===== src/rtl/seg_scan_driver.sv =====
// Time-multiplexed seven-segment scan driver with shadow-latched digit codes,
// refresh prescaler and a one-cycle anti-ghosting blank between digits.
// Optional blink support is enabled by defining SEG_SCAN_BLINK_EN.
module seg_scan_driver #(
   parameter int unsigned NUM_DIGITS = 4,
   parameter int unsigned DIV        = 50000
) (
   input  logic                      clk,
   input  logic                      reset,
   input  logic [4*NUM_DIGITS-1:0]   digits,
   input  logic [NUM_DIGITS-1:0]     dp,
   input  logic                      load,
   output logic [NUM_DIGITS-1:0]     an,
   output logic [6:0]                seg,
   output logic                      dp_out
`ifdef SEG_SCAN_BLINK_EN
   ,
   input  logic [NUM_DIGITS-1:0]     blink
`endif
);

   localparam int unsigned IW = (NUM_DIGITS > 1) ? $clog2(NUM_DIGITS) : 1;
   localparam int unsigned PW = $clog2(DIV);
   localparam int unsigned DW = 4 * NUM_DIGITS;

   typedef enum logic {
      ST_BLANK = 1'b0,
      ST_DRIVE = 1'b1
   } state_e;

   state_e                state_q;
   logic [PW-1:0]         presc_q;
   logic [IW-1:0]         idx_q;
   logic [3:0]            slot_code_q;
   logic                  slot_dp_q;
   logic [DW-1:0]         shadow_digits_q;
   logic [NUM_DIGITS-1:0] shadow_dp_q;
   logic [NUM_DIGITS-1:0] an_q, an_d;
   logic [6:0]            seg_q, seg_d;
   logic                  dp_out_q, dp_out_d;
   logic                  tick_c;
   logic                  wrap_c;

   assign tick_c = (state_q == ST_DRIVE) && (presc_q == PW'(DIV - 1));
   assign wrap_c = (idx_q == IW'(NUM_DIGITS - 1));

   // Active-low glyphs {g,f,e,d,c,b,a}; code 10 is blank, 11..15 show a dash.
   function automatic logic [6:0] decode(input logic [3:0] code);
      logic [6:0] s;
      case (code)
         4'd0:    s = 7'h40;
         4'd1:    s = 7'h79;
         4'd2:    s = 7'h24;
         4'd3:    s = 7'h30;
         4'd4:    s = 7'h19;
         4'd5:    s = 7'h12;
         4'd6:    s = 7'h02;
         4'd7:    s = 7'h78;
         4'd8:    s = 7'h00;
         4'd9:    s = 7'h10;
         4'd10:   s = 7'h7F;
         default: s = 7'h3F;
      endcase
      return s;
   endfunction

`ifdef SEG_SCAN_BLINK_EN
   logic [5:0] wrap_cnt_q;

   // Counts completed scans; the MSB toggles the blink phase every 32 scans.
   always_ff @(posedge clk or posedge reset) begin
      if (reset) begin
         wrap_cnt_q <= 6'd0;
      end else if (tick_c && wrap_c) begin
         wrap_cnt_q <= wrap_cnt_q + 6'd1;
      end
   end
`endif

   // Output values for the next cycle, derived from the current state and slot.
   always_comb begin
      an_d     = {NUM_DIGITS{1'b1}};
      seg_d    = 7'h7F;
      dp_out_d = 1'b1;
      if (state_q == ST_DRIVE) begin
         an_d     = ~(NUM_DIGITS'(1) << idx_q);
         seg_d    = decode(slot_code_q);
         dp_out_d = ~slot_dp_q;
`ifdef SEG_SCAN_BLINK_EN
         if (wrap_cnt_q[5] && blink[idx_q]) begin
            seg_d    = 7'h7F;
            dp_out_d = 1'b1;
         end
`endif
      end
   end

   always_ff @(posedge clk or posedge reset) begin
      if (reset) begin
         shadow_digits_q <= {NUM_DIGITS{4'd10}};
         shadow_dp_q     <= '0;
      end else if (load) begin
         shadow_digits_q <= digits;
         shadow_dp_q     <= dp;
      end
   end

   // Scan FSM: one BLANK cycle captures the slot, then DIV cycles of DRIVE.
   always_ff @(posedge clk or posedge reset) begin
      if (reset) begin
         state_q     <= ST_BLANK;
         presc_q     <= '0;
         idx_q       <= '0;
         slot_code_q <= 4'd10;
         slot_dp_q   <= 1'b0;
         an_q        <= {NUM_DIGITS{1'b1}};
         seg_q       <= 7'h7F;
         dp_out_q    <= 1'b1;
      end else begin
         an_q     <= an_d;
         seg_q    <= seg_d;
         dp_out_q <= dp_out_d;
         case (state_q)
            ST_BLANK: begin
               state_q     <= ST_DRIVE;
               presc_q     <= '0;
               slot_code_q <= shadow_digits_q[4*idx_q +: 4];
               slot_dp_q   <= shadow_dp_q[idx_q];
            end
            default: begin
               if (tick_c) begin
                  state_q <= ST_BLANK;
                  presc_q <= '0;
                  idx_q   <= wrap_c ? '0 : idx_q + IW'(1);
               end else begin
                  presc_q <= presc_q + PW'(1);
               end
            end
         endcase
      end
   end

   assign an     = an_q;
   assign seg    = seg_q;
   assign dp_out = dp_out_q;

endmodule


===== config.mk =====
export PLATFORM = asap7
export DESIGN_NAME = seg_scan_driver
export DESIGN_NICKNAME = d
export VERILOG_FILES = /design/src/rtl/seg_scan_driver.sv
export SDC_FILE = /design/constraint.sdc
export NUM_CORES = 1
export LEC_CHECK = 0
export BUFFER_PORTS_ARGS = -buffer_cell BUFx2_ASAP7_75t_R
export CAP_MARGIN = 10
export CORE_MARGIN = 0.75
export CORE_UTILIZATION = 58
export CORNER = TC
export CTS_BUF_LIST = BUFx8_ASAP7_75t_R BUFx16f_ASAP7_75t_R
export DETAILED_ROUTE_END_ITERATION = 8
export PLACE_DENSITY_LB_ADDON = 0.05
export SKIP_CTS_REPAIR_TIMING = 1
export SYNTH_ARGS = -nofsm -noshare
export SYNTH_HDL_FRONTEND = slang
export SYNTH_SLANG_ARGS = --single-unit

===== constraint.sdc =====
# times in ps, capacitances in fF
create_clock -name clk -period 350 [get_ports clk]
set_input_delay 87.5 -clock clk [delete_from_list [all_inputs] [get_ports clk]]
set_output_delay 87.5 -clock clk [all_outputs]
set_load 1 [all_outputs]

==> flow_summary.html, run 1 <==
<table>
<tr><th>Metric</th><th>Value</th></tr>
<tr><th colspan="2">Run status</th></tr>
<tr><td>Run status</td><td>finished, final reports clean</td></tr>
<tr><th colspan="2">Min path</th></tr>
<tr><td>Path category of the worst min-delay check</td><td>primary input to flop</td></tr>
<tr><th colspan="2">Placed design</th></tr>
<tr><td>Half-perimeter wire length of the detailed placement result</td><td>409.9 um</td></tr>
<tr><td>Area of placed instances</td><td>between 40 and 50 sq um</td></tr>
<tr><td># port buffers</td><td>34</td></tr>
<tr><td>Number of cells in the design after placement</td><td>395</td></tr>
<tr><td>Last weighted congestion value of the routability-driven placer</td><td>between 0.5 and 0.6</td></tr>
<tr><th colspan="2">Job</th></tr>
<tr><td>Max_cap viols</td><td>0</td></tr>
<tr><th colspan="2">STA</th></tr>
<tr><td>Slew Viols, Final</td><td>0</td></tr>
<tr><td>Post-route fraction of the period consumed by the critical path</td><td>0.7906</td></tr>
<tr><td>Clock period minus worst slack</td><td>approximately 280 ps</td></tr>
<tr><td>Worst Tran Pin Value</td><td>108.8 ps</td></tr>
<tr><td>Upper clock frequency limit</td><td>3.614 GHz</td></tr>
<tr><td>Total of endpoints with negative setup slack in the final report</td><td>0</td></tr>
<tr><td>Headroom to the max-slew limit</td><td>0.6599</td></tr>
<tr><td>Worst-case clock skew</td><td>3.113 ps</td></tr>
<tr><td>Setup repair after global routing missed its margin</td><td>no</td></tr>
<tr><td>Final hold viol count</td><td>0</td></tr>
<tr><td>Setup Total Neg Slack</td><td>0 ps</td></tr>
<tr><td>Worst hold slack</td><td>58.08 ps</td></tr>
<tr><th colspan="2">Cells and area</th></tr>
<tr><td>Layout cell share with drive strength beyond 1</td><td>0.3061</td></tr>
<tr><td>Multi-input logic area</td><td>15.73 sq um</td></tr>
<tr><td>FF/Latch Area</td><td>21.23 sq um</td></tr>
<tr><td>Filler-free cell count of the finished design</td><td>403</td></tr>
<tr><td>Top library cells by usage in the layout, fill and taps aside</td><td>56 x DFFASRHQNx1, 56 x TIEHIx1, 34 x BUFx2, 33 x NAND2x1, 26 x INVx1</td></tr>
<tr><td>Layout net count</td><td>about 370</td></tr>
<tr><td>Number of fillers in the final layout</td><td>between 300 and 400</td></tr>
<tr><td>N_diodes</td><td>0</td></tr>
<tr><td>Synthesis-to-finish area growth</td><td>18.53%</td></tr>
<tr><td>Design area</td><td>46.64 sq um</td></tr>
<tr><th colspan="2">Logic synthesis</th></tr>
<tr><td>Proportion of netlist area held by the largest area contributor</td><td>0.5395</td></tr>
<tr><td>Synthesized area per cell</td><td>0.1537 sq um</td></tr>
<tr><td>Number of distinct library cells after synthesis</td><td>27</td></tr>
<tr><td>Part of the Yosys area used for sequential elements</td><td>0.5395</td></tr>
<tr><td>Number of instances in the synthesized netlist</td><td>256</td></tr>
<tr><td>Top area cells in the synthesized netlist</td><td>DFFASRHQNx1 54%, NAND2x1 7.3%, OA21x2 6.0%, AO21x1 3.3%, INVx1 3.0%</td></tr>
<tr><td>Synthesis-stage register bit count</td><td>56</td></tr>
<tr><td>Netlist area before placement</td><td>39.35 sq um</td></tr>
<tr><td>Cell type contributing the most total cell area after synthesis</td><td>DFFASRHQNx1</td></tr>
<tr><td>Warnings, synthesis</td><td>1</td></tr>
<tr><th colspan="2">Clock tree</th></tr>
<tr><td>CTS Buf Count</td><td>5</td></tr>
<tr><td>Clock tree sinks</td><td>56</td></tr>
<tr><td>Number of H-tree branching levels</td><td>2</td></tr>
<tr><td>Clock-pin slew on the worst setup and hold paths</td><td>approximately 20 ps</td></tr>
<tr><td>TritonCTS clock tree</td><td>built</td></tr>
<tr><td>Clock Latency Late Sink</td><td>50 ps</td></tr>
<tr><td>Cell at the root of the clock tree</td><td>BUFx8</td></tr>
<tr><td>Buffer depth of the longest clock path</td><td>2</td></tr>
<tr><th colspan="2">Routing</th></tr>
<tr><td>Wire length on M3</td><td>290 um</td></tr>
<tr><td>Vias/cell</td><td>about 6.0</td></tr>
<tr><td>Remaining DRCs</td><td>0</td></tr>
<tr><td>DRT Pass-1 Iters</td><td>3</td></tr>
<tr><td>DR WL/cell</td><td>1.367 um</td></tr>
<tr><td>Number of violations reported at the end of detailed-routing iteration 0</td><td>35</td></tr>
<tr><td>M4 layer wire length in the routed design</td><td>38 um</td></tr>
<tr><td>WL M2</td><td>about 200 um</td></tr>
<tr><td>Total length of routed wires</td><td>551 um</td></tr>
<tr><td>Number of nets still failing antenna checks after routing</td><td>0</td></tr>
<tr><td>Vias after detailed routing</td><td>2438</td></tr>
<tr><th colspan="2">Global route</th></tr>
<tr><td>Global-route congestion overflow total</td><td>0</td></tr>
<tr><td>Vias in the first global route</td><td>2254</td></tr>
<tr><td>First-pass GRT wire length</td><td>942 um</td></tr>
<tr><td>Global-route total usage across every layer</td><td>0.07452</td></tr>
<tr><td>Maximum number of pins on one net before global-route repair</td><td>57</td></tr>
<tr><th colspan="2">Setup path</th></tr>
<tr><td>Worst setup EP type</td><td>flop</td></tr>
<tr><td>Max incr delay on CP</td><td>80 ps</td></tr>
<tr><td>CP Buf/Inv Count</td><td>0</td></tr>
<tr><td>Crit path DAT</td><td>307 ps</td></tr>
<tr><td>WS Path Type</td><td>flop to flop</td></tr>
<tr><td>Ordered cell list for the critical path</td><td>OR5x2, OR4x1, OR3x1, AOI21x1</td></tr>
<tr><td>CP max-delay cell</td><td>DFFASRHQNx1</td></tr>
<tr><td>Required time of the critical path</td><td>380 ps</td></tr>
<tr><td>Largest fanout of any net on the critical path</td><td>7</td></tr>
<tr><td>Type of origin of the critical path</td><td>flop</td></tr>
<tr><td>Crit path max-delay family</td><td>simple AND/OR/NAND/NOR gates</td></tr>
<tr><td>Reg-to-reg setup timing slack</td><td>73 ps</td></tr>
<tr><th colspan="2">Floorplan</th></tr>
<tr><td>Die area</td><td>94.79 sq um</td></tr>
<tr><td>Die Span Y</td><td>9.736 um</td></tr>
<tr><td>Die outline width</td><td>about 9.7 um</td></tr>
<tr><td>Top Ports</td><td>35</td></tr>
<tr><td>Standard-cell row count</td><td>30</td></tr>
<tr><td>Core area</td><td>66.48 sq um</td></tr>
<tr><td>Initial Utilization</td><td>0.5919</td></tr>
<tr><th colspan="2">Power and ir drop</th></tr>
<tr><td>Worst IR Drop VDD</td><td>0.002813 V</td></tr>
<tr><td>Static power due to leakage</td><td>32.05 nW</td></tr>
<tr><td>Power density relative to cell area</td><td>6879 nW/um^2</td></tr>
<tr><td>Total Power</td><td>about 320 uW</td></tr>
</table>
registers in the layout, summed over array words and instances (netlist names):
| register | flops |
|---|---|
| state_q | 1 |
| presc_q | 16 |
| idx_q | 2 |
| slot_code_q | 4 |
| shadow_digits_q | 16 |
| dp_out | 1 |
| seg | 7 |
| an | 4 |
| slot_dp_q | 1 |
| shadow_dp_q | 4 |
metal layers:
| metal | part of all wire | vias to the layer above | track usage |
|---|---|---|---|
| M7 | 0 | - | 0 |
| M2 | 0.37 | 1340 | 0.1584 |
| M6 | 0 | 0 | 0 |
| M4 | 0.069 | 19 | 0.01773 |
| M3 | 0.53 | 121 | 0.1583 |
| M5 | 0.031 | 0 | 0.02824 |
| M1 | - | 958 | - |
synth_stat cells:
master and n:
AND2x2 10, AND3x1 8, AND3x2 2, AND4x1 2, AND5x1 1, AO21x1 15, AO221x1 2, AOI21x1 3
AOI22x1 1, BUFx2 16, DFFASRHQNx1 56, INVx1 27, NAND2x1 33, NOR2x1 8, OA211x2 5, OA21x2 23
OA222x2 2, OAI21x1 7, OR2x2 6, OR3x1 9, OR4x1 8, OR5x1 1, OR5x2 1, TIEHIx1 1
XNOR2x1 2, XNOR2x2 5, XOR2x2 2
report_power, final:
group          switching [mW]  leakage (nW)  internal (mW)
sequential            0.00686          9.87          0.151
combinational          0.0202          20.5         0.0202
clock                  0.0609          1.64         0.0613
through the flow:
stage	util	setup WS, ps
after CTS	0.7015	74.96
final	0.7015	73.28
after detailed placement	0.6831	73.41
after floorplan	-	11.37
after global routing	0.7015	68.94
after global placement	0.6831	75.72
worst paths after layout:
check | depth (start not counted) | to | from
worst max-delay path | 4 | presc_q[15] | presc_q[0]
min in group asynchronous | 3 | presc_q[12] | reset
worst max register to register | 4 | presc_q[15] | presc_q[0]
max in group asynchronous | 3 | an[1] | reset
worst min register to register | 1 | dp_out | slot_dp_q
worst min-delay path | 2 | shadow_digits_q[1] | digits[1]
logic make-up (layout without fill, tap and decap cells):
family          count (synthesis)  in the layout  synth area share
compound gates                 58             58            0.1575
xor+xnor                        9              9           0.03742
buf+inv                        43             75           0.05965
flops                          56             56            0.5395
other cells                     1             56          0.001112
simple gates                   89             89            0.2049
cell type report:
type,instances,share of cell area
Clock buffer,6,0.02251
Tap cell,60,0.03751
Clock inverter,2,0.003751
Multi-Input combinational cell,156,0.3373
Inverter,27,0.02563
Timing Repair Buffer,40,0.06565
Sequential cell,56,0.4551
Tie cell,56,0.05252
Power figures use the tool's default switching activity.
==> inputs of run 2 (changes only) <==
--- a/config.mk
+++ b/config.mk
@@ -5,10 +5,11 @@
 export SDC_FILE = /design/constraint.sdc
 export NUM_CORES = 1
 export LEC_CHECK = 0
+export ABC_AREA = 1
 export BUFFER_PORTS_ARGS = -buffer_cell BUFx2_ASAP7_75t_R
 export CAP_MARGIN = 10
 export CORE_MARGIN = 0.75
-export CORE_UTILIZATION = 58
+export CORE_UTILIZATION = 59
 export CORNER = TC
 export CTS_BUF_LIST = BUFx8_ASAP7_75t_R BUFx16f_ASAP7_75t_R
 export DETAILED_ROUTE_END_ITERATION = 8
==> constraint.sdc (replaced) <==
# times in ps, capacitances in fF
create_clock -name clk -period 255 [get_ports clk]
set_input_delay 63.75 -clock clk [delete_from_list [all_inputs] [get_ports clk]]
set_output_delay 63.75 -clock clk [all_outputs]
set_load 1 [all_outputs]
==> run 2 against run 1 <==
Compared with the run above: maximum frequency rose by 19%; register-to-register slack got worse by 52 ps; cell area rose by 10%; combinational power rose by 40%; sequential power rose by 35%; clock skew rose by 0.12 ps; critical path type unchanged; highest routed layer unchanged.
==> flow_summary.html, run 2 <==
<table>
<tr><th>Metric</th><th>Value</th></tr>
<tr><th colspan="2">STA</th></tr>
<tr><td>Total of endpoints with negative setup slack in the final report</td><td>0 (unchanged)</td></tr>
<tr><td>Worst-case clock skew</td><td>3.234 ps (was 3.113 ps)</td></tr>
<tr><td>Headroom to the max-slew limit</td><td>0.7495 (was 0.6599)</td></tr>
<tr><td>Final hold viol count</td><td>0 (unchanged)</td></tr>
<tr><td>Clock period minus worst slack</td><td>233.4 ps (was 276.7 ps)</td></tr>
<tr><td>Worst Tran Pin Value</td><td>80.16 ps (was 108.8 ps)</td></tr>
<tr><td>Post-route fraction of the period consumed by the critical path</td><td>0.9153 (was 0.7906)</td></tr>
<tr><td>Upper clock frequency limit</td><td>4.284 GHz (was 3.614 GHz)</td></tr>
<tr><td>Setup Total Neg Slack</td><td>0 ps (unchanged)</td></tr>
<tr><td>Slew Viols, Final</td><td>0 (unchanged)</td></tr>
<tr><td>Setup repair after global routing missed its margin</td><td>no (unchanged)</td></tr>
<tr><th colspan="2">Floorplan</th></tr>
<tr><td>Core area</td><td>71.86 sq um (was 66.48 sq um)</td></tr>
<tr><td>Initial Utilization</td><td>0.6103 (was 0.5919)</td></tr>
<tr><td>Die area</td><td>102.4 sq um (was 94.79 sq um)</td></tr>
<tr><td>Standard-cell row count</td><td>31 (was 30)</td></tr>
<tr><td>Die Span Y</td><td>10.12 um (was 9.736 um)</td></tr>
<tr><td>Top Ports</td><td>35 (unchanged)</td></tr>
<tr><td>Die outline width</td><td>10.12 um (was 9.736 um)</td></tr>
<tr><th colspan="2">Clock tree</th></tr>
<tr><td>Clock-pin slew on the worst setup and hold paths</td><td>19 ps (was 20 ps)</td></tr>
<tr><td>Clock tree sinks</td><td>56 (unchanged)</td></tr>
<tr><td>TritonCTS clock tree</td><td>built (unchanged)</td></tr>
<tr><td>Clock Latency Late Sink</td><td>49 ps (was 50 ps)</td></tr>
<tr><td>Buffer depth of the longest clock path</td><td>2 (unchanged)</td></tr>
<tr><td>Cell at the root of the clock tree</td><td>BUFx8 (unchanged)</td></tr>
<tr><td>Number of H-tree branching levels</td><td>2 (unchanged)</td></tr>
<tr><td>CTS Buf Count</td><td>5 (unchanged)</td></tr>
<tr><th colspan="2">Routing</th></tr>
<tr><td>Remaining DRCs</td><td>0 (unchanged)</td></tr>
<tr><td>Number of nets still failing antenna checks after routing</td><td>0 (unchanged)</td></tr>
<tr><td>DRT Pass-1 Iters</td><td>4 (was 3)</td></tr>
<tr><td>Number of violations reported at the end of detailed-routing iteration 0</td><td>53 (was 35)</td></tr>
<tr><td>Vias after detailed routing</td><td>2779 (was 2438)</td></tr>
<tr><td>Vias/cell</td><td>5.964 (was 6.050)</td></tr>
<tr><td>DR WL/cell</td><td>1.423 um (was 1.367 um)</td></tr>
<tr><td>Total length of routed wires</td><td>663 um (was 551 um)</td></tr>
<tr><th colspan="2">Setup path</th></tr>
<tr><td>WS Path Type</td><td>flop to flop (unchanged)</td></tr>
<tr><td>Most common cell on crit path</td><td>NAND2x1</td></tr>
<tr><td>Largest fanout of any net on the critical path</td><td>6 (was 7)</td></tr>
<tr><td>Worst setup EP type</td><td>flop (unchanged)</td></tr>
<tr><td>Crit path DAT</td><td>263 ps (was 307 ps)</td></tr>
<tr><td>Crit path max-delay family</td><td>flip-flops (was simple AND/OR/NAND/NOR gates)</td></tr>
<tr><td>Type of origin of the critical path</td><td>flop (unchanged)</td></tr>
<tr><td>CP Buf/Inv Count</td><td>0 (unchanged)</td></tr>
<tr><td>R2R Path Start</td><td>presc_q[7] (was presc_q[0])</td></tr>
<tr><td>Max incr delay on CP</td><td>91 ps (was 80 ps)</td></tr>
<tr><td>CP max-delay cell</td><td>DFFASRHQNx1 (unchanged)</td></tr>
<tr><td>Worst Setup SP</td><td>presc_q[7] (was presc_q[0])</td></tr>
<tr><td>Required time of the critical path</td><td>285 ps (was 380 ps)</td></tr>
<tr><td>Ordered cell list for the critical path</td><td>NAND2x1, NOR2x1, NAND2x1, OAI21x1, AOI21x1 (was OR5x2, OR4x1, OR3x1, AOI21x1)</td></tr>
<tr><th colspan="2">Power and ir drop</th></tr>
<tr><td>Combinational share of power</td><td>0.136 (was 0.126)</td></tr>
<tr><td>Worst IR Drop VDD</td><td>0.003821 V (was 0.002813 V)</td></tr>
<tr><td>Reg power frac</td><td>0.512 (was 0.493)</td></tr>
<tr><td>Switching Share</td><td>0.2839 (was 0.2740)</td></tr>
<tr><td>Power density relative to cell area</td><td>8091 nW/um^2 (was 6879 nW/um^2)</td></tr>
<tr><td>Static power due to leakage</td><td>34.61 nW (was 32.05 nW)</td></tr>
<tr><td>Switching power</td><td>118.0 uW (was 87.91 uW)</td></tr>
<tr><td>Part of the total power dissipated in the clock network</td><td>0.352 (was 0.381)</td></tr>
<tr><td>Internal power contribution</td><td>297.7 uW (was 232.9 uW)</td></tr>
<tr><th colspan="2">Logic synthesis</th></tr>
<tr><td>Warnings, synthesis</td><td>1 (unchanged)</td></tr>
<tr><td>Top area cells in the synthesized netlist</td><td>DFFASRHQNx1 48%, NOR2x1 11%, NAND2x1 8.0%, AO21x1 6.2%, INVx1 4.0% (was DFFASRHQNx1 54%, NAND2x1 7.3%, OA21x2 6.0%, AO21x1 3.3%, INVx1 3.0%)</td></tr>
<tr><td>Top flip-flop cell by instance count after synthesis</td><td>DFFASRHQNx1 (unchanged)</td></tr>
<tr><td>Cell with the most instances after synthesis</td><td>DFFASRHQNx1 (unchanged)</td></tr>
<tr><td>Number of distinct library cells after synthesis</td><td>26 (was 27)</td></tr>
<tr><td>Proportion of netlist area held by the largest area contributor</td><td>0.4840 (was 0.5395)</td></tr>
<tr><td>Cell type contributing the most total cell area after synthesis</td><td>DFFASRHQNx1 (unchanged)</td></tr>
<tr><td>Synthesis-stage register bit count</td><td>56 (unchanged)</td></tr>
<tr><td>Number of instances in the synthesized netlist</td><td>312 (was 256)</td></tr>
<tr><td>Asr flop ratio synth</td><td>1.000 (unchanged)</td></tr>
<tr><td>Most used standard cells in the synthesized netlist</td><td>56 x DFFASRHQNx1, 53 x NOR2x1, 40 x INVx1, 40 x NAND2x1, 31 x AO21x1 (was 56 x DFFASRHQNx1, 33 x NAND2x1, 27 x INVx1, 23 x OA21x2, 16 x BUFx2)</td></tr>
<tr><td>Part of the Yosys area used for sequential elements</td><td>0.4840 (was 0.5395)</td></tr>
<tr><td>Synthesized area per cell</td><td>0.1406 sq um (was 0.1537 sq um)</td></tr>
<tr><td>Netlist area before placement</td><td>43.86 sq um (was 39.35 sq um)</td></tr>
<tr><th colspan="2">Placed design</th></tr>
<tr><td># port buffers</td><td>34 (unchanged)</td></tr>
<tr><td>Half-perimeter wire length of the detailed placement result</td><td>514.5 um (was 409.9 um)</td></tr>
<tr><td>Last weighted congestion value of the routability-driven placer</td><td>0.5873 (was 0.5443)</td></tr>
<tr><th colspan="2">Cells and area</th></tr>
<tr><td>Layout cell share with drive strength beyond 1</td><td>0.1980 (was 0.3061)</td></tr>
<tr><td>Synthesis-to-finish area growth</td><td>17.19% (was 18.53%)</td></tr>
<tr><td>Final core utilization</td><td>0.7152 (was 0.7015)</td></tr>
<tr><td>Layout net count</td><td>428 (was 365)</td></tr>
<tr><td>Top library cells by usage in the layout, fill and taps aside</td><td>56 x DFFASRHQNx1, 56 x TIEHIx1, 53 x NOR2x1, 40 x NAND2x1, 39 x INVx1 (was 56 x DFFASRHQNx1, 56 x TIEHIx1, 34 x BUFx2, 33 x NAND2x1, 26 x INVx1)</td></tr>
<tr><td>N_diodes</td><td>0 (unchanged)</td></tr>
<tr><th colspan="2">Global route</th></tr>
<tr><td>Global-route congestion overflow total</td><td>0 (unchanged)</td></tr>
<tr><td>First-pass GRT wire length</td><td>1.146 mm (was 942 um)</td></tr>
<tr><td>Global-route total usage across every layer</td><td>0.08680 (was 0.07452)</td></tr>
<tr><td>Vias in the first global route</td><td>2597 (was 2254)</td></tr>
<tr><td>Maximum number of pins on one net before global-route repair</td><td>37 (was 57)</td></tr>
<tr><th colspan="2">Run status</th></tr>
<tr><td>Run status</td><td>finished, final reports clean (unchanged)</td></tr>
<tr><th colspan="2">Min path</th></tr>
<tr><td>Path category of the worst min-delay check</td><td>primary input to asynchronous set/reset pin (was primary input to flop)</td></tr>
<tr><th colspan="2">Job</th></tr>
<tr><td>Max_cap viols</td><td>0 (unchanged)</td></tr>
</table>
-- run 2: area by class of cell --
cell class                      instances  area [sq um]
Fill cell                             408         20.47
Inverter                               42         1.881
Clock buffer                            5        0.8748
Tie cell                               56         2.449
Clock inverter                          1       0.07290
Tap cell                               62         1.808
Multi-Input combinational cell        201         19.70
Timing Repair Buffer                   43         3.383
Sequential cell                        56         21.23
-- run 2: final timing paths --
| check | cells after the start | slack (ps) | to |
|---|---|---|---|
| worst max-delay path | 5 | 22 | presc_q[9] |
| min in group clk | 2 | 32 | shadow_digits_q[2] |
| worst min-delay path | 2 | 21 | presc_q[11] |
| worst max register to register | 5 | 22 | presc_q[9] |
| max in group asynchronous | 3 | 128 | slot_code_q[3] |
| worst min register to register | 1 | 65 | dp_out |
-- run 2: cells by family (layout without fill, tap and decap cells) --
family | after synthesis | after routing | share of synthesized area
flops | 56 | 56 | 0.4840
simple gates | 136 | 136 | 0.2955
compound gates | 63 | 63 | 0.1463
xor+xnor | 2 | 2 | 0.007314
other cells | 1 | 56 | 0.0009973
buf+inv | 54 | 91 | 0.06582
-- run 2: power groups by stage --
stage / logic (mW) / clock network (mW) / registers (mW)
floorplan: 0.0430 / 0 / 0.217
global placement: 0.0559 / 0 / 0.218
detailed placement: 0.0565 / 0 / 0.218
CTS: 0.0566 / 0.148 / 0.213
global route: 0.0609 / 0.155 / 0.214
finish: 0.0565 / 0.146 / 0.213
-- run 2: metal layers --
metal | up-vias | part of all wire | wire length (um) | track usage
M2 | 1513 | 0.39 | 261 | 0.2109
M1 | 1101 | - | - | -
M3 | 151 | 0.48 | 321 | 0.1713
M5 | 0 | 0.023 | 15 | 0.01990
M4 | 14 | 0.098 | 65 | 0.02394
M7 | - | 0 | 0 | 0
M6 | 0 | 0 | 0 | 0
-- run 2: metrics by stage --
stage,hold slack (ps),cell area (sq um),std cells,worst slack (ps),power (mW)
final,20.89,51.39,466,21.59,0.4158
after global routing,23.82,51.39,466,12.27,0.4290
after CTS,23.08,51.39,466,22.65,0.4181
after detailed placement,65.59,50.45,460,19.64,0.2746
after global placement,65.34,50.45,460,22.46,0.2738
after floorplan,69.97,46.28,367,33.99,0.2601
==> inputs of run 3 (changes only) <==
--- a/config.mk
+++ b/config.mk
@@ -9,7 +9,7 @@
 export BUFFER_PORTS_ARGS = -buffer_cell BUFx2_ASAP7_75t_R
 export CAP_MARGIN = 10
 export CORE_MARGIN = 0.75
-export CORE_UTILIZATION = 59
+export CORE_UTILIZATION = 55
 export CORNER = TC
 export CTS_BUF_LIST = BUFx8_ASAP7_75t_R BUFx16f_ASAP7_75t_R
 export DETAILED_ROUTE_END_ITERATION = 8
==> constraint.sdc (replaced) <==
# times in ps, capacitances in fF
create_clock -name clk -period 300 [get_ports clk]
set_input_delay 75 -clock clk [delete_from_list [all_inputs] [get_ports clk]]
set_output_delay 75 -clock clk [all_outputs]
set_load 1 [all_outputs]
==> run 3 against run 2 <==
Compared with the run above: sequential share of layout area unchanged; maximum frequency up 0.30%; critical path depth unchanged; routed wire length decreased by 0.15%; via count shrank 3.4%; clock-buffer cell count is 1 higher; non-clock buffer count shrank 4; first-iteration DRC count is the same; worst setup slack better by 46 ps; core utilization shrank 4.8 points; sequential cell count did not move; critical path type unchanged.
==> flow_summary.html, run 3 (synthesis results as in run 2) <==
<table>
<tr><th>Metric</th><th>Value</th></tr>
<tr><th colspan="2">Run status</th></tr>
<tr><td>Run status</td><td>finished, final reports clean (unchanged)</td></tr>
<tr><th colspan="2">Routing</th></tr>
<tr><td>Vias after detailed routing</td><td>2684 (was 2779)</td></tr>
<tr><td>Number of nets still failing antenna checks after routing</td><td>0 (unchanged)</td></tr>
<tr><td>Vias/cell</td><td>5.760 (was 5.964)</td></tr>
<tr><td>Number of violations reported at the end of detailed-routing iteration 0</td><td>53 (unchanged)</td></tr>
<tr><td>Total length of routed wires</td><td>662 um (was 663 um)</td></tr>
<tr><td>DRT Pass-1 Iters</td><td>2 (was 4)</td></tr>
<tr><td>Remaining DRCs</td><td>0 (unchanged)</td></tr>
<tr><td>DR WL/cell</td><td>1.421 um (was 1.423 um)</td></tr>
<tr><th colspan="2">Cells and area</th></tr>
<tr><td>Multi-input logic area</td><td>19.70 sq um (unchanged)</td></tr>
<tr><td>Layout net count</td><td>424 (was 428)</td></tr>
<tr><td>Filler-free cell count of the finished design</td><td>466 (unchanged)</td></tr>
<tr><td>Design area</td><td>51.39 sq um (unchanged)</td></tr>
<tr><td>Layout cell share with drive strength beyond 1</td><td>0.1915 (was 0.1980)</td></tr>
<tr><td>FF/Latch Area</td><td>21.23 sq um (unchanged)</td></tr>
<tr><td>N_diodes</td><td>0 (unchanged)</td></tr>
<tr><td>Top library cells by usage in the layout, fill and taps aside</td><td>56 x DFFASRHQNx1, 56 x TIEHIx1, 53 x NOR2x1, 40 x NAND2x1, 40 x INVx1 (was 56 x DFFASRHQNx1, 56 x TIEHIx1, 53 x NOR2x1, 40 x NAND2x1, 39 x INVx1)</td></tr>
<tr><td>Number of fillers in the final layout</td><td>437 (was 408)</td></tr>
<tr><td>Synthesis-to-finish area growth</td><td>17.19% (unchanged)</td></tr>
<tr><th colspan="2">Floorplan</th></tr>
<tr><td>Initial Utilization</td><td>0.5697 (was 0.6103)</td></tr>
<tr><td>Top Ports</td><td>35 (unchanged)</td></tr>
<tr><td>Core area</td><td>76.98 sq um (was 71.86 sq um)</td></tr>
<tr><td>Die area</td><td>108.8 sq um (was 102.4 sq um)</td></tr>
<tr><td>Die Span Y</td><td>10.43 um (was 10.12 um)</td></tr>
<tr><td>Die outline width</td><td>10.43 um (was 10.12 um)</td></tr>
<tr><td>Standard-cell row count</td><td>32 (was 31)</td></tr>
<tr><th colspan="2">Placed design</th></tr>
<tr><td>Number of cells in the design after placement</td><td>458 (was 460)</td></tr>
<tr><td>Half-perimeter wire length of the detailed placement result</td><td>521.2 um (was 514.5 um)</td></tr>
<tr><td># port buffers</td><td>34 (unchanged)</td></tr>
<tr><td>Last weighted congestion value of the routability-driven placer</td><td>0.6070 (was 0.5873)</td></tr>
<tr><td>Area of placed instances</td><td>50.21 sq um (was 50.45 sq um)</td></tr>
<tr><th colspan="2">Clock tree</th></tr>
<tr><td>Clock Latency Late Sink</td><td>50 ps (was 49 ps)</td></tr>
<tr><td>CTS Buf Count</td><td>5 (unchanged)</td></tr>
<tr><td>TritonCTS clock tree</td><td>built (unchanged)</td></tr>
<tr><td>Clock tree sinks</td><td>56 (unchanged)</td></tr>
<tr><td>Buffer depth of the longest clock path</td><td>2 (unchanged)</td></tr>
<tr><td>Clock-pin slew on the worst setup and hold paths</td><td>19 ps (about the same)</td></tr>
<tr><td>Cell at the root of the clock tree</td><td>BUFx8 (unchanged)</td></tr>
<tr><td>Number of H-tree branching levels</td><td>2 (unchanged)</td></tr>
<tr><th colspan="2">Power and ir drop</th></tr>
<tr><td>Part of the total power dissipated in the clock network</td><td>0.379 (was 0.352)</td></tr>
<tr><td>Internal power contribution</td><td>264.9 uW (was 297.7 uW)</td></tr>
<tr><td>Switching power</td><td>103.7 uW (was 118.0 uW)</td></tr>
<tr><td>Combinational share of power</td><td>0.131 (was 0.136)</td></tr>
<tr><td>Power density relative to cell area</td><td>7172 nW/um^2 (was 8091 nW/um^2)</td></tr>
<tr><td>Switching Share</td><td>0.2812 (was 0.2839)</td></tr>
<tr><td>Static power due to leakage</td><td>34.18 nW (was 34.61 nW)</td></tr>
<tr><td>Reg power frac</td><td>0.490 (was 0.512)</td></tr>
<tr><td>Worst IR Drop VDD</td><td>0.003019 V (was 0.003821 V)</td></tr>
<tr><th colspan="2">STA</th></tr>
<tr><td>Post-route fraction of the period consumed by the critical path</td><td>0.7757 (was 0.9153)</td></tr>
<tr><td>Setup repair after global routing missed its margin</td><td>no (unchanged)</td></tr>
<tr><td>Headroom to the max-slew limit</td><td>0.7252 (was 0.7495)</td></tr>
<tr><td>Clock period minus worst slack</td><td>232.7 ps (was 233.4 ps)</td></tr>
<tr><td>Total of endpoints with negative setup slack in the final report</td><td>0 (unchanged)</td></tr>
<tr><td>Final hold viol count</td><td>0 (unchanged)</td></tr>
<tr><td>Setup Total Neg Slack</td><td>0 ps (unchanged)</td></tr>
<tr><td>Upper clock frequency limit</td><td>4.297 GHz (was 4.284 GHz)</td></tr>
<tr><td>Worst Tran Pin Value</td><td>87.94 ps (was 80.16 ps)</td></tr>
<tr><td>Worst-case clock skew</td><td>3.485 ps (was 3.234 ps)</td></tr>
<tr><td>Slew Viols, Final</td><td>0 (unchanged)</td></tr>
<tr><th colspan="2">Setup path</th></tr>
<tr><td>Worst Setup SP</td><td>presc_q[7] (unchanged)</td></tr>
<tr><td>Type of origin of the critical path</td><td>flop (unchanged)</td></tr>
<tr><td>Required time of the critical path</td><td>332 ps (was 285 ps)</td></tr>
<tr><td>R2R Path Start</td><td>presc_q[7] (unchanged)</td></tr>
<tr><td>WS Path Type</td><td>flop to flop (unchanged)</td></tr>
<tr><td>Crit path DAT</td><td>265 ps (was 263 ps)</td></tr>
<tr><td>Largest fanout of any net on the critical path</td><td>6 (unchanged)</td></tr>
<tr><td>Worst setup EP type</td><td>flop (unchanged)</td></tr>
<tr><th colspan="2">Global route</th></tr>
<tr><td>Global-route total usage across every layer</td><td>0.08206 (was 0.08680)</td></tr>
<tr><td>First-pass GRT wire length</td><td>1.175 mm (was 1.146 mm)</td></tr>
<tr><td>Global-route congestion overflow total</td><td>0 (unchanged)</td></tr>
<tr><td>Vias in the first global route</td><td>2623 (was 2597)</td></tr>
<tr><td>Maximum number of pins on one net before global-route repair</td><td>41 (was 37)</td></tr>
<tr><th colspan="2">Job</th></tr>
<tr><td>Max_cap viols</td><td>0 (unchanged)</td></tr>
<tr><th colspan="2">Min path</th></tr>
<tr><td>Path category of the worst min-delay check</td><td>primary input to asynchronous set/reset pin (unchanged)</td></tr>
</table>
-- run 3: final timing paths --
kind                                       to  cells after the start  slack (ps)
max in group asynchronous  shadow_digits_q[7]                      3         171
setup / recovery                  presc_q[14]                      5          67
hold reg to reg                        dp_out                      1          65
min in group clk           shadow_digits_q[2]                      2          42
setup reg to reg                  presc_q[14]                      5          67
hold / removal                    presc_q[13]                      2          39
-- run 3: cell type report --
class                      count  area share
clock buffer                   6     0.02043
clock inverter                 2    0.002553
inverter                      42     0.03660
multi-input combinational    201      0.3833
sequential                    56      0.4131
tap                           64     0.03631
tie                           56     0.04766
timing repair buffer          39     0.06014
-- run 3: power by group through the flow --
| stage | combinational, mW | clock, mW | sequential [mW] |
|---|---|---|---|
| 3_5_place_dp | 0.0483 | 0 | 0.185 |
| 2_1_floorplan | 0.0366 | 0 | 0.185 |
| 3_3_place_gp | 0.0479 | 0 | 0.185 |
| 6_report | 0.0481 | 0.140 | 0.181 |
| 4_1_cts | 0.0484 | 0.142 | 0.181 |
| 5_1_grt | 0.0519 | 0.148 | 0.182 |
-- run 3: layer usage --
layer	track usage	up-vias	share of wire	wire [um]
M2	0.1970	1445	0.40	267
M1	-	1095	-	-
M6	0	0	0	0
M3	0.1609	129	0.50	328
M4	0.02441	15	0.079	52
M7	0	-	0	0
M5	0.02005	0	0.020	13
-- run 3: worst max-delay path, stage by stage (launching register included) --
cell and delay, ps:
DFFASRHQNx1 91, NOR2x1 38, NAND2x1 25, NOR2x1 23, AO21x1 26, AOI21x1 12
-- run 3: stage by stage --
step | worst slack (ps) | util | total power, mW | hold slack [ps]
2_1_floorplan | 78.99 | - | 0.2211 | 69.97
3_3_place_gp | 68.17 | 0.6523 | 0.2332 | 65.20
3_5_place_dp | 65.31 | 0.6523 | 0.2337 | 65.79
4_1_cts | 68.17 | 0.6676 | 0.3714 | 40.07
5_1_grt | 56.90 | 0.6676 | 0.3817 | 39.42
6_report | 67.30 | 0.6676 | 0.3686 | 39.33
